==> src/rtl/cdr_pi_ctrl.sv <==
// Bang-bang CDR phase-interpolator controller: vote accumulator, acquire/track/hold FSM.
// Define CDR_PI_NOWRAP_EN to saturate the PI code at 0/63 instead of wrapping modulo 64.
module cdr_pi_ctrl #(
  parameter int          THR_ACQ      = 2,
  parameter int          THR_TRK      = 8,
  parameter int          LOCK_CNT     = 64,
  parameter int          UNLOCK_STEPS = 4,
  parameter logic [5:0]  INIT_CODE    = 6'd0
) (
  input  logic       clk,
  input  logic       rst,
  input  logic       early,
  input  logic       late,
  input  logic       vote_valid,
  input  logic       freeze,
  output logic [5:0] vs,
  output logic       upd,
  output logic       lock
);

  localparam int THR_MAX = (THR_ACQ > THR_TRK) ? THR_ACQ : THR_TRK;
  localparam int ACC_W   = $clog2(THR_MAX + 1) + 2;
  localparam int LCNT_W  = $clog2(LOCK_CNT + 1);
  localparam int SCNT_W  = $clog2(UNLOCK_STEPS + 1);

  typedef enum logic [1:0] {
    IDLE  = 2'd0,
    ACQ   = 2'd1,
    TRACK = 2'd2,
    HOLD  = 2'd3
  } state_t;

  state_t                    state_reg, state_next;
  state_t                    saved_reg, saved_next;
  logic signed [ACC_W-1:0]   acc_reg, acc_next;
  logic [5:0]                vs_reg, vs_next;
  logic                      upd_reg, upd_next;
  logic                      lock_reg, lock_next;
  logic [LCNT_W-1:0]         lcnt_reg, lcnt_next;
  logic [SCNT_W-1:0]         scnt_reg, scnt_next;
  logic                      dir_reg, dir_next;

  logic [1:0]                net;
  logic signed [ACC_W-1:0]   sum;
  logic signed [ACC_W-1:0]   thr;
  logic                      step_up, step_dn;
  logic [5:0]                vs_inc, vs_dec, vs_step;
  logic [LCNT_W-1:0]         lcnt_inc;
  logic [SCNT_W-1:0]         scnt_step;

  // Net vote as a 2-bit two's-complement value: +1 early, -1 late, else 0.
  always_comb begin
    net = 2'b00;
    if (vote_valid && early && !late)
      net = 2'b01;
    else if (vote_valid && late && !early)
      net = 2'b11;
  end

  assign sum      = acc_reg + {{(ACC_W-2){net[1]}}, net};
  assign thr      = (state_reg == TRACK) ? ACC_W'(THR_TRK) : ACC_W'(THR_ACQ);
  assign step_up  = (sum >= thr);
  assign step_dn  = (sum <= -thr);
  assign lcnt_inc = lcnt_reg + LCNT_W'(1);

`ifdef CDR_PI_NOWRAP_EN
  assign vs_inc = (vs_reg == 6'd63) ? vs_reg : vs_reg + 6'd1;
  assign vs_dec = (vs_reg == 6'd0)  ? vs_reg : vs_reg - 6'd1;
`else
  assign vs_inc = vs_reg + 6'd1;
  assign vs_dec = vs_reg - 6'd1;
`endif

  assign vs_step = step_up ? vs_inc : vs_dec;

  // A step attempt (even one blocked at a limit) extends the same-direction run.
  assign scnt_step = (scnt_reg != '0 && dir_reg == step_up) ? scnt_reg + SCNT_W'(1)
                                                            : SCNT_W'(1);

  always_comb begin
    state_next = state_reg;
    saved_next = saved_reg;
    acc_next   = acc_reg;
    vs_next    = vs_reg;
    upd_next   = 1'b0;
    lock_next  = lock_reg;
    lcnt_next  = lcnt_reg;
    scnt_next  = scnt_reg;
    dir_next   = dir_reg;

    case (state_reg)
      IDLE: begin
        if (vote_valid)
          state_next = ACQ;
      end

      ACQ, TRACK: begin
        if (freeze) begin
          saved_next = state_reg;
          state_next = HOLD;
        end else if (step_up || step_dn) begin
          vs_next  = vs_step;
          upd_next = (vs_step != vs_reg);
          acc_next = '0;
          if (state_reg == ACQ) begin
            lcnt_next = '0;
          end else begin
            dir_next  = step_up;
            scnt_next = scnt_step;
            if (scnt_step == SCNT_W'(UNLOCK_STEPS)) begin
              state_next = ACQ;
              lock_next  = 1'b0;
              scnt_next  = '0;
              lcnt_next  = '0;
            end
          end
        end else begin
          acc_next = sum;
          if (state_reg == ACQ) begin
            if (!vote_valid) begin
              lcnt_next = '0;
            end else if (lcnt_inc == LCNT_W'(LOCK_CNT)) begin
              state_next = TRACK;
              lock_next  = 1'b1;
              lcnt_next  = '0;
              scnt_next  = '0;
            end else begin
              lcnt_next = lcnt_inc;
            end
          end
        end
      end

      HOLD: begin
        if (!freeze)
          state_next = saved_reg;
      end

      default: state_next = IDLE;
    endcase
  end

  always_ff @(posedge clk) begin
    if (rst) begin
      state_reg <= IDLE;
      saved_reg <= IDLE;
      acc_reg   <= '0;
      vs_reg    <= INIT_CODE;
      upd_reg   <= 1'b0;
      lock_reg  <= 1'b0;
      lcnt_reg  <= '0;
      scnt_reg  <= '0;
      dir_reg   <= 1'b0;
    end else begin
      state_reg <= state_next;
      saved_reg <= saved_next;
      acc_reg   <= acc_next;
      vs_reg    <= vs_next;
      upd_reg   <= upd_next;
      lock_reg  <= lock_next;
      lcnt_reg  <= lcnt_next;
      scnt_reg  <= scnt_next;
      dir_reg   <= dir_next;
    end
  end

  assign vs   = vs_reg;
  assign upd  = upd_reg;
  assign lock = lock_reg;

endmodule

==> config.mk <==
export PLATFORM = asap7
export DESIGN_NAME = cdr_pi_ctrl
export DESIGN_NICKNAME = d
export VERILOG_FILES = /design/src/rtl/cdr_pi_ctrl.sv
export SDC_FILE = /design/constraint.sdc
export NUM_CORES = 1
export LEC_CHECK = 0
export ABC_AREA = 1
export BUFFER_PORTS_ARGS = -buffer_cell BUFx2_ASAP7_75t_R
export CELL_PAD_IN_SITES_DETAIL_PLACEMENT = 1
export CELL_PAD_IN_SITES_GLOBAL_PLACEMENT = 1
export CORE_ASPECT_RATIO = 1.5
export CORE_UTILIZATION = 39
export CORNER = BC
export DETAILED_ROUTE_END_ITERATION = 8
export PLACE_DENSITY_LB_ADDON = 0.1
export SYNTH_ARGS = -nofsm -noshare
export SYNTH_HDL_FRONTEND = slang
export SYNTH_SLANG_ARGS = --single-unit
export TNS_END_PERCENT = 50
==> constraint.sdc <==
# times in ps, capacitances in fF
create_clock -name clk -period 1010 [get_ports clk]
set_clock_uncertainty 15 [all_clocks]
set_input_delay 151.5 -clock clk [delete_from_list [all_inputs] [get_ports clk]]
set_output_delay 151.5 -clock clk [all_outputs]
set_load 0.5 [all_outputs]
Word level (Yosys, flattened, before mapping). Index checks and enable logic that the tools add are counted.

Bits in registers: 29. Output and inout bits: 8.

Add/sub/neg operators: 6. Order comparisons: 2. Equal/unequal tests: 14. Mux-type cells: 34. Bitwise operators: 4. Reductions and logical operators: 23.

Operators with widths (count): two-way mux 7 bit (6); two-way mux 2 bit (11); two-way mux 3 bit (7); inequality test 4 bit, second input constant (5); two-way mux 6 bit (2); AND reduction 6 bit (2); AND reduction 4 bit (2); nonzero test 2 bit (4); adder 7 x 1 -> 7 bit, second input constant (1); == test 7 bit, second input constant (1); AND reduction 7 bit (1); adder 6 x 1 -> 6 bit, second input constant (1); adder 6 bit (1); >= comparator 6 x 5 -> 1 bit (1); <= comparator 6 bit (1); two-way mux 1 bit (6); inequality test 6 bit (1); negation 4 -> 6 bit (1); one-hot mux 2 bit (3 select lines) (1); subtractor 6 x 1 -> 6 bit, second input constant (1); logical AND 1 bit (5); == test 2 bit, second input constant (2); two-way mux 4 bit (1); inequality test 2 bit, second input constant (2); 13 further kinds (17).

Depth between registers and ports, before layout. Gate-level depths: netlist of the first run.

Word-level depth: 15. Depth in mapped cells: 19. Gate-level depth less buffers: 19.

Least setup slack after synthesis of the first run. No wires, ideal clock.

Kind: in2reg. Start point: input port early. End point: register lcnt_reg[5]. Setup time: 15.3 ps. Data arrival time: 457.9 ps. Data required time: 979.7 ps. Slack: 521.8 ps. Stages: 19. Path buffers: 2. Path through: BUFx3 NOR2x2 INVx4 OA21x2 NOR2x1 AO221x2 FAx1 INVx1 NAND2x1 NOR2x1 NAND2x2 NOR2x2 NOR2x2 NAND2x2 NAND2x2 NAND2x2 BUFx12f OAI21x1 NOR2x2.

Word-level cells in the longest chain between the ends: 12.

RTL lines: from (decl) (line 12) `input logic early,`; logical NOT 1 bit (line 56) `else if (vote_valid && late && !early)`; logical AND 1 bit (line 56); two-way mux 2 bit (line 56); two-way mux 2 bit (*) (line 54) `if (vote_valid && early && !late)`; adder 6 bit (*) (line 60) `assign sum = acc_reg + {{(ACC_W-2){net[1]}}, net};`; >= comparator 6 x 5 -> 1 bit (line 62) `assign step_up = (sum >= thr);`; == test 1 bit (line 77) `assign scnt_step = (scnt_reg != '0 && dir_reg == step_up) ? scnt_reg + SCNT_W'(1)`; logical AND 1 bit (line 77); two-way mux 3 bit (line 77); == test 3 bit (line 110) `if (scnt_step == SCNT_W'(UNLOCK_STEPS)) begin`; nonzero test 2 bit (no source line); AND reduction 4 bit (no source line); to (signal assigned) (line 161) `lcnt_reg <= lcnt_next;`; to (decl) (line 39) `logic [LCNT_W-1:0] lcnt_reg, lcnt_next;`.

Every way passes the cells marked *; elsewhere a longest branch is shown, timed or not. A chain may end at the register's enable or synchronous reset.

Worst setup path after layout of the first run.
Start point: input port vote_valid. End point: register lcnt_reg[6].

Word-level cells in the longest chain between the ends: 12.

RTL lines: from (decl) (line 14) `input logic vote_valid,`; logical AND 1 bit (2 in a row) (line 56); two-way mux 2 bit (line 56); two-way mux 2 bit (line 54); adder 6 bit (line 60); >= comparator 6 x 5 -> 1 bit (line 62); == test 1 bit (line 77); logical AND 1 bit (line 77); two-way mux 3 bit (line 77); == test 3 bit (line 110); nonzero test 2 bit (no source line); AND reduction 4 bit (no source line).

Parallel ways exist; a longest one is shown, timed or not. The select of a mux whose other input is x is not followed.

==> reports/metrics.yaml, run 1 <==
sta:
  setup_viol: 0
  rsz0062_at_grt: "false"
  hold_violations: 0
  post-route-min-period_ps: 509
  worst_pin_slew_ps: 97.2
  fin_ws_ps: 501
  fin_crit_sh_pct: 50.4
  drv_slew: 0
  maxSlewHeadroom_pct: 69.6
  hold_slack_ps: 22.7
  fmax_mhz: 1960
  fin_tns_setup_ps: 0
logic_synthesis:
  syn_inst: 251
  syn-cell-area_um2: 30.1
  synth_nets: 260
  ys_seq_area_share_pct: 26.2
  ys_ff_latch: 27
  ys.flop_type: "DFFHQNx1"
  postSynth.asyncResetShare_pct: 0
  synth.distinct_cells: 33
  ys_warn_count: 1
  synth_area_per_cell_um2: 0.120
route:
  wl_per_cell_um: 1.57
  vias: 1944
  drt_first_pass_iters: 2
  m3_length_um: 300
  drtIter0Drc: 12
  vias_per_cell: 5.75
  route.detailed.drc: 0
  wl_m4_um: 17
  wl_m2_um: 195
  ant_nets: 0
  drt-total-wl_um: 529
setup_path:
  arrival_ps: 523
  worstSetupPathType: "in2reg"
  crit_chain: "BUFx2 > NAND2x2 > NOR2x2 > INVx4 > OA21x2 > NOR2x1 > AO221x2 > FAx1 > INVx1 > NAND2x1 > NOR2x1 > NAND2x2 > NOR2x2 > NOR2x2 > NAND2x2 > NAND2x2 > NAND2x2 > OAI21x1 > NOR2x2"
  crit_top_cell: "NAND2x2"
  crit_path_top_delay_cell: "FAx1"
  start_kind: "input port"
  path_delay_family: "simple AND/OR/NAND/NOR gates"
  cp_slowest_stage_delay_ps: 53
  cp-end-kind: "flop"
  crit_buf_inv: 3
  required_ps: 1024
  cp_max_fo: 12
floorplan:
  die_w_um: 9.17
  initial_utilization_pct: 40.1
  die_h_um: 12.8
  rows: 39
  io_pins: 14
  coreArea_um2: 75.1
  dieArea_um2: 117
placed_design:
  post-place-ws_ps: 457
  gp_congestion: 0.555
  placed_area_um2: 32.3
  portBuffers: 13
  dp_hpwl_um: 438
min_path:
  holdCritPathClass: "reg2reg"
final_layout:
  syn_to_final_growth_pct: 8.43
  fin_nets: 270
  largest_register_ffs: 7
  drive_gt1_share_pct: 26.9
  nFillCells: 508
  num_antenna_cells: 0
  fin_area_um2: 32.6
  layout_commonest_cell: "INVx1"
  final_cell_mix: "40 x INVx1, 27 x DFFHQNx1, 24 x NOR2x1, 23 x NAND2x1"
global_routing:
  grt_util_all_layers_pct: 5.79
  first_global_vias: 1977
  grt_max_degree: 17
  grt_pass1_wl_um: 878
  grt.overflow.total: 0
cts:
  cts_resized: 0
  clock-sinks: 27
  root_buffer: "BUFx2"
  clk_pin_slew_ps: 33
  cts_made_buffers: 3
  htreeDepth: 1
  cts_setup_buffers: 0
  clock_path_buffers: 2
  ctsHoldBuffers: 0
  clk_latency_ps: 38
  cts_tree: "built"
flow_run:
  cap_violations: 0
power_and_ir_drop:
  p_total_uw: 237
  pwr_density_cell_nw_per_um2: 7270
  irDropWorstVdd_uv: 1180
  cellLeakagePower_uw: 0.0195
run_status:
  status: "finished clean"
## stage by stage
stage | util (%) | cells
after floorplan | - | 251
after global placement | 43.1 | 334
after detailed placement | 43.1 | 334
after CTS | 43.5 | 338
after global routing | 43.5 | 338
final | 43.5 | 338
## worst paths after layout
| check | start | endpoint | slack, ps | depth (start not counted) |
|---|---|---|---|---|
| hold / removal | scnt_reg[2] | scnt_reg[2] | 23 | 1 |
| setup reg to reg | acc_reg[2] | lcnt_reg[6] | 633 | 15 |
| setup / recovery | vote_valid | lcnt_reg[6] | 501 | 19 |
| hold reg to reg | scnt_reg[2] | scnt_reg[2] | 23 | 1 |
## layer usage
| layer | share of wire, % | vias up | track usage, % |
|---|---|---|---|
| M3 | 57 | 46 | 13.8 |
| M2 | 37 | 1069 | 10.9 |
| M5 | 3.0 | 0 | 2.04 |
| M7 | 0 | - | 0 |
| M4 | 3.2 | 13 | 0.992 |
| M6 | 0 | 0 | 0 |
| M1 | - | 816 | - |
## worst reg2reg max path: stages, from the launching register on
cell      delay, ps
DFFHQNx1         52
INVx1            16
AO21x1           18
AO221x2          25
FAx1             53
INVx1            22
NAND2x1          10
NOR2x1           13
NAND2x2           9
NOR2x2           10
NOR2x2           21
NAND2x2          32
NAND2x2          15
NAND2x2          25
OAI21x1          24
NOR2x2           10
## report_power, final
part / leakage (µW) / internal, µW / switching [µW] / total, µW
Combinational: 0.0149 / 62.8 / 90.6 / 153
Clock: 0.000174 / 5.35 / 12.5 / 17.8
Sequential: 0.00442 / 56.9 / 8.90 / 65.8
Total: 0.0195 / 125 / 112 / 237
## logic make-up (layout without fill, tap and decap cells)
family	Yosys count	after routing	share of synthesized area, %
AOI/OAI and AO/OA	77	77	28.7
DFF	27	27	26.2
buffers and inverters	51	60	9.74
and+or+nand+nor	84	84	28.4
adders and majority gates	3	3	2.04
xor gates and xnor gates	9	9	4.90
## Yosys cell counts (2+ instances only)
cell / count / share of area (%)
INVx1: 40 / 5.8
DFFHQNx1: 27 / 26
NOR2x1: 24 / 7.0
NAND2x1: 23 / 6.7
AOI21x1: 19 / 7.4
OA21x2: 19 / 6.4
AO21x1: 14 / 4.1
OAI21x1: 14 / 5.4
AND3x1: 9 / 2.6
AND2x2: 8 / 2.3
NAND2x2: 6 / 2.9
NOR2x2: 6 / 2.9
XOR2x2: 6 / 3.2
AOI211x1: 4 / 2.3
NAND3x1: 4 / 2.1
BUFx2: 3 / 0.73
FAx1: 3 / 2.0
AO32x1: 2 / 0.78
BUFx6f: 2 / 0.97
INVx2: 2 / 0.39
NOR3x1: 2 / 1.1
OAI22x1: 2 / 0.97
XOR2x1: 2 / 1.2
## layout make-up
class                      count  area [µm²]  area share [%]
inverter                      43        1.95            5.99
tap                           78        2.27            6.97
clock buffer                   4       0.292           0.894
timing repair buffer          13       0.948            2.91
sequential                    27        7.87            24.1
multi-input combinational    173        19.3            59.1
No activity file was read; power rests on OpenSTA's default activity.
==> run 2: changes to the inputs <==
--- a/config.mk
+++ b/config.mk
@@ -5,7 +5,7 @@
 export SDC_FILE = /design/constraint.sdc
 export NUM_CORES = 1
 export LEC_CHECK = 0
-export ABC_AREA = 1
+export ABC_AREA = 0
 export BUFFER_PORTS_ARGS = -buffer_cell BUFx2_ASAP7_75t_R
 export CELL_PAD_IN_SITES_DETAIL_PLACEMENT = 1
 export CELL_PAD_IN_SITES_GLOBAL_PLACEMENT = 1
==> constraint.sdc (replaced) <==
# times in ps, capacitances in fF
create_clock -name clk -period 430 [get_ports clk]
set_clock_uncertainty 15 [all_clocks]
set_input_delay 64.5 -clock clk [delete_from_list [all_inputs] [get_ports clk]]
set_output_delay 64.5 -clock clk [all_outputs]
set_load 0.5 [all_outputs]
==> reports/metrics.yaml, run 2 <==
run_status:
  status: "finished clean"
cts:
  clock-sinks: 27
  cts_made_buffers: 3
  cts_tree: "built"
  root_buffer: "BUFx2"
  cts_resized: 0
  htreeDepth: 1
  clk_pin_slew_ps: 36
  cts_setup_buffers: 0
  clk_latency_ps: 40
  ctsHoldBuffers: 0
  clock_path_buffers: 2
sta:
  maxSlewHeadroom_pct: 69.4
  fin_tns_setup_ps: 0
  fmax_mhz: 2600
  post-route-min-period_ps: 384
  rsz0062_at_grt: "false"
  hold_violations: 0
  worst_pin_slew_ps: 97.9
  drv_slew: 0
  fin_crit_sh_pct: 89.3
  setup_viol: 0
floorplan:
  die_h_um: 12.6
  coreArea_um2: 72.0
  rows: 38
  dieArea_um2: 114
  die_w_um: 9.07
  io_pins: 14
  initial_utilization_pct: 40.6
global_routing:
  first_global_vias: 2130
  grt.overflow.total: 0
  grt_util_all_layers_pct: 6.84
  grt_max_degree: 21
  grt_pass1_wl_um: 998
final_layout:
  final_cell_mix: "31 x INVx1, 27 x DFFHQNx1, 18 x OR3x1, 18 x AO21x1, 17 x BUFx2"
  largest_register_ffs: 7
  final_cells: 329
  layout_commonest_cell: "INVx1"
  drive_gt1_share_pct: 30.8
  fin_nets: 263
  num_antenna_cells: 0
  syn_to_final_growth_pct: 10.4
  fin_area_um2: 32.3
logic_synthesis:
  synth_area_per_cell_um2: 0.122
  ys_seq_area_share_pct: 26.9
  ys_warn_count: 1
  ys_ff_latch: 27
  synth_top_cell_area_share_pct: 26.9
  yosysMostFrequentCell: "INVx1"
  synth_top_area_cell: "DFFHQNx1"
  synth_nets: 248
  synth.distinct_cells: 38
  ys.flop_type: "DFFHQNx1"
  syn_inst: 239
  syn-cell-area_um2: 29.2
  postSynth.asyncResetShare_pct: 0
  synth_area_leaders: "DFFHQNx1 27%, AO21x1 5.4%, OR3x1 5.4%"
  yosys-top-cells-count: "31 x INVx1, 27 x DFFHQNx1, 18 x AO21x1, 18 x OR3x1"
route:
  route.detailed.drc: 0
  drtIter0Drc: 40
  drt_first_pass_iters: 4
  wl_m2_um: 220
  ant_nets: 0
  vias: 2127
  vias_per_cell: 6.47
  wl_per_cell_um: 1.82
  wl_m4_um: 24
  drt-total-wl_um: 600
  m3_length_um: 340
min_path:
  min_path_cells: 1
  hp-start: "lock"
  holdCritPathClass: "reg2reg"
placed_design:
  dp_hpwl_um: 474
  placed_area_um2: 32.0
  dp_cells: 325
  portBuffers: 13
  gp_congestion: 0.553
setup_path:
  r2r-start: "acc_reg[0]"
  worstSetupPathType: "in2reg"
  cp-end-kind: "flop"
  start_kind: "input port"
  crit_path_top_delay_cell: "FAx1"
  r2r_cells: 13
  crit_chain: "BUFx2 > XNOR2x1 > OR3x2 > OA21x2 > AOI21x1 > FAx1 > INVx1 > OR5x1 > BUFx3 > OR3x1 > AND3x2 > BUFx3 > OA21x2 > OA21x2 > AOI211x1"
  reg2reg_slack_ps: 57
  cp_max_fo: 11
  worstSetupStartpoint: "late"
  arrival_ps: 397
  crit_top_cell: "OA21x2"
  required_ps: 443
  cp_slowest_stage_delay_ps: 47
power_and_ir_drop:
  irDropWorstVdd_uv: 2500
  pwr_density_cell_nw_per_um2: 15100
  cellLeakagePower_uw: 0.0198
flow_run:
  cap_violations: 0
run 2: changes by cell type after synthesis, moves of 9 or more:
cell / previous run / this run
AND4x1: 0 / 9
AOI21x1: 19 / 8
INVx1: 40 / 31
NAND2x1: 23 / 10
NOR2x1: 24 / 9
OA211x2: 0 / 10
OA21x2: 19 / 10
OR3x1: 0 / 18
run 2: per-layer routing:
layer	up-vias	share of wire, %	GRT usage [%]
M1	865	-	-
M2	1185	37	13.6
M3	60	57	16.0
M5	0	2.3	1.95
M4	17	4.0	1.15
M7	-	0	0
M6	0	0	0
run 2: power breakdown:
group / switching, µW / leakage [µW] / internal [µW]
clock: 29.7 / 0.000174 / 12.6
combinational: 149 / 0.0152 / 137
sequential: 29.6 / 0.00442 / 128
total: 209 / 0.0198 / 278
run 2: worst paths after layout:
check,endpoint
worst max-delay path,scnt_reg[1]
worst min-delay path,lock
worst max register to register,scnt_reg[1]
worst min register to register,lock
run 2: critical path: cells and delay by family:
| family | cells | cell delay [ps] |
|---|---|---|
| fa+ha+maj | 1 | 47 |
| xor+xnor | 1 | 17 |
| simple gates | 4 | 116 |
| buf+inv | 4 | 69 |
| compound gates | 5 | 80 |
run 2: logic make-up after synthesis:
kind of cell	count (synthesis)	share of synthesized area, %
and+or+nand+nor	83	26.8
AOI/OAI and AO/OA	67	27.5
buffers and inverters	47	9.93
DFF	27	26.9
xor gates and xnor gates	12	6.69
adders and majority gates	3	2.10
run 2: area by class of cell:
cell class	count	area (µm²)
Multi-Input combinational cell	165	18.4
Clock buffer	4	0.292
Tap cell	76	2.22
Timing Repair Buffer	25	2.00
Sequential cell	27	7.87
Fill cell	504	39.8
Inverter	32	1.44
run 2: per-stage QoR:
step | setup slack, ps | utilization (%) | hold slack (ps) | total power (µW)
6_report | 45.9 | 44.8 | 27.1 | 486
5_1_grt | 36.3 | 44.8 | 28.4 | 506
4_1_cts | 46.9 | 44.8 | 27.4 | 489
3_5_place_dp | 7.16 | 44.4 | 25.2 | 449
3_3_place_gp | 9.47 | 44.4 | 24.5 | 448
2_1_floorplan | -0.563 | - | 22.9 | 420
==> run 3: changes to the inputs <==
--- a/config.mk
+++ b/config.mk
@@ -10,7 +10,7 @@
 export CELL_PAD_IN_SITES_DETAIL_PLACEMENT = 1
 export CELL_PAD_IN_SITES_GLOBAL_PLACEMENT = 1
 export CORE_ASPECT_RATIO = 1.5
-export CORE_UTILIZATION = 39
+export CORE_UTILIZATION = 45
 export CORNER = BC
 export DETAILED_ROUTE_END_ITERATION = 8
 export PLACE_DENSITY_LB_ADDON = 0.1
==> constraint.sdc (replaced) <==
# times in ps, capacitances in fF
create_clock -name clk -period 480 [get_ports clk]
set_clock_uncertainty 15 [all_clocks]
set_input_delay 72 -clock clk [delete_from_list [all_inputs] [get_ports clk]]
set_output_delay 72 -clock clk [all_outputs]
set_load 0.5 [all_outputs]
==> reports/metrics.yaml, run 3 (synthesis gave the netlist of run 2 again) <==
route:
  drt-total-wl_um: 583
  drtIter0Drc: 31
  drt_first_pass_iters: 4
  wl_per_cell_um: 1.84
  vias_per_cell: 6.59
  route.detailed.drc: 0
  ant_nets: 0
  vias: 2083
setup_path:
  r2r-start: "acc_reg[0]"
  reg2reg_to: "vs[4]"
  arrival_ps: 422
  cp-end-kind: "flop"
  r2r_cells: 10
  cp_max_fo: 16
  required_ps: 496
  reg2reg_slack_ps: 98
  worstSetupPathType: "in2reg"
  start_kind: "input port"
final_layout:
  num_antenna_cells: 0
  drive_gt1_share_pct: 28.3
  fin_nets: 254
  nFillCells: 463
  largest_register_ffs: 7
  multiInputGateArea_um2: 18.4
  fin_util_pct: 49.4
  layout_commonest_cell: "INVx1"
  final_cell_mix: "31 x INVx1, 27 x DFFHQNx1, 18 x OR3x1, 18 x AO21x1, 17 x BUFx2"
  syn_to_final_growth_pct: 7.34
  fin_area_um2: 31.4
  seq_area_um2: 7.87
cts:
  clock_path_buffers: 2
  clock-sinks: 27
  cts_made_buffers: 3
  ctsHoldBuffers: 0
  cts_tree: "built"
  htreeDepth: 1
  clk_latency_ps: 40
  root_buffer: "BUFx2"
  clk_pin_slew_ps: 36
  cts_setup_buffers: 0
  cts_resized: 0
min_path:
  hp-start: "lock"
  holdPathEnd: "lock"
  min_path_cells: 1
  holdCritPathClass: "reg2reg"
power_and_ir_drop:
  pwr_density_cell_nw_per_um2: 13600
  p_total_uw: 426
  irDropWorstVdd_uv: 2430
  cellLeakagePower_uw: 0.0191
global_routing:
  grt.overflow.total: 0
  grt_util_all_layers_pct: 7.28
  first_global_vias: 2067
  grt_pass1_wl_um: 953
  grt_max_degree: 21
floorplan:
  initial_utilization_pct: 46.0
  die_h_um: 11.9
  die_w_um: 8.58
  io_pins: 14
  rows: 36
  dieArea_um2: 102
  coreArea_um2: 63.5
sta:
  fin_crit_sh_pct: 84.6
  hold_slack_ps: 27.9
  worst_pin_slew_ps: 98.0
  setup_viol: 0
  drv_slew: 0
  rsz0062_at_grt: "false"
  hold_violations: 0
  fmax_mhz: 2460
  maxSlewHeadroom_pct: 69.4
  post-route-min-period_ps: 406
  fin_tns_setup_ps: 0
run_status:
  status: "finished clean"
placed_design:
  gp_congestion: 0.516
  placed_area_um2: 31.1
  dp_hpwl_um: 441
  portBuffers: 13
flow_run:
  cap_violations: 0
run 3: changes by cell type in the layout (fill, tap and decap cells not counted):
| cell | previous run | this run |
|---|---|---|
| BUFx3 | 12 | 3 |
run 3: worst max path at each step:
stage	from	to	slack, ps	cells past startpoint
6_report	early	vs[4]	74	12
2_1_floorplan	vote_valid	vs[4]	35	15
3_3_place_gp	early	vs[3]	33	12
5_1_grt	early	vs[4]	65	14
3_5_place_dp	early	vs[4]	31	14
4_1_cts	early	lock	77	13
run 3: worst max-delay path, stage by stage:
cell and delay [ps]:
BUFx2 19, XNOR2x1 20, OR3x2 34, INVx4 8, FAx1 75, AOI21x1 13
OR5x1 45, OR3x1 26, AND3x2 32, OA211x2 37, XNOR2x2 21, AND2x2 14
run 3: final cells by class:
| cell class | count | area share (%) |
|---|---|---|
| well taps | 72 | 6.69 |
| repair buffers | 16 | 3.86 |
| inverters | 32 | 4.60 |
| flip-flops and latches | 27 | 25.1 |
| clock buffers | 4 | 0.930 |
| multi-input cells | 165 | 58.8 |
run 3: report_power, final:
group	switching, µW	total (µW)	leakage (µW)	internal, µW
clock	28.1	39.3	0.000174	11.3
combinational	131	246	0.0145	115
sequential	26.9	141	0.00442	114
run 3: per-stage QoR:
step	instances	setup slack, ps
floorplan	239	34.7
global placement	312	32.6
detailed placement	312	30.9
CTS	316	76.7
global route	316	65.4
finish	316	73.9
run 3: per-layer routing:
layer	up-vias	GRT usage (%)	part of all wire [%]	wire (µm)
M7	-	0	0	0
M6	0	0	0	0
M5	0	2.17	2.2	13
M4	13	1.31	3.3	19
M3	50	17.7	57	330
M2	1172	13.7	38	219
M1	848	-	-	-
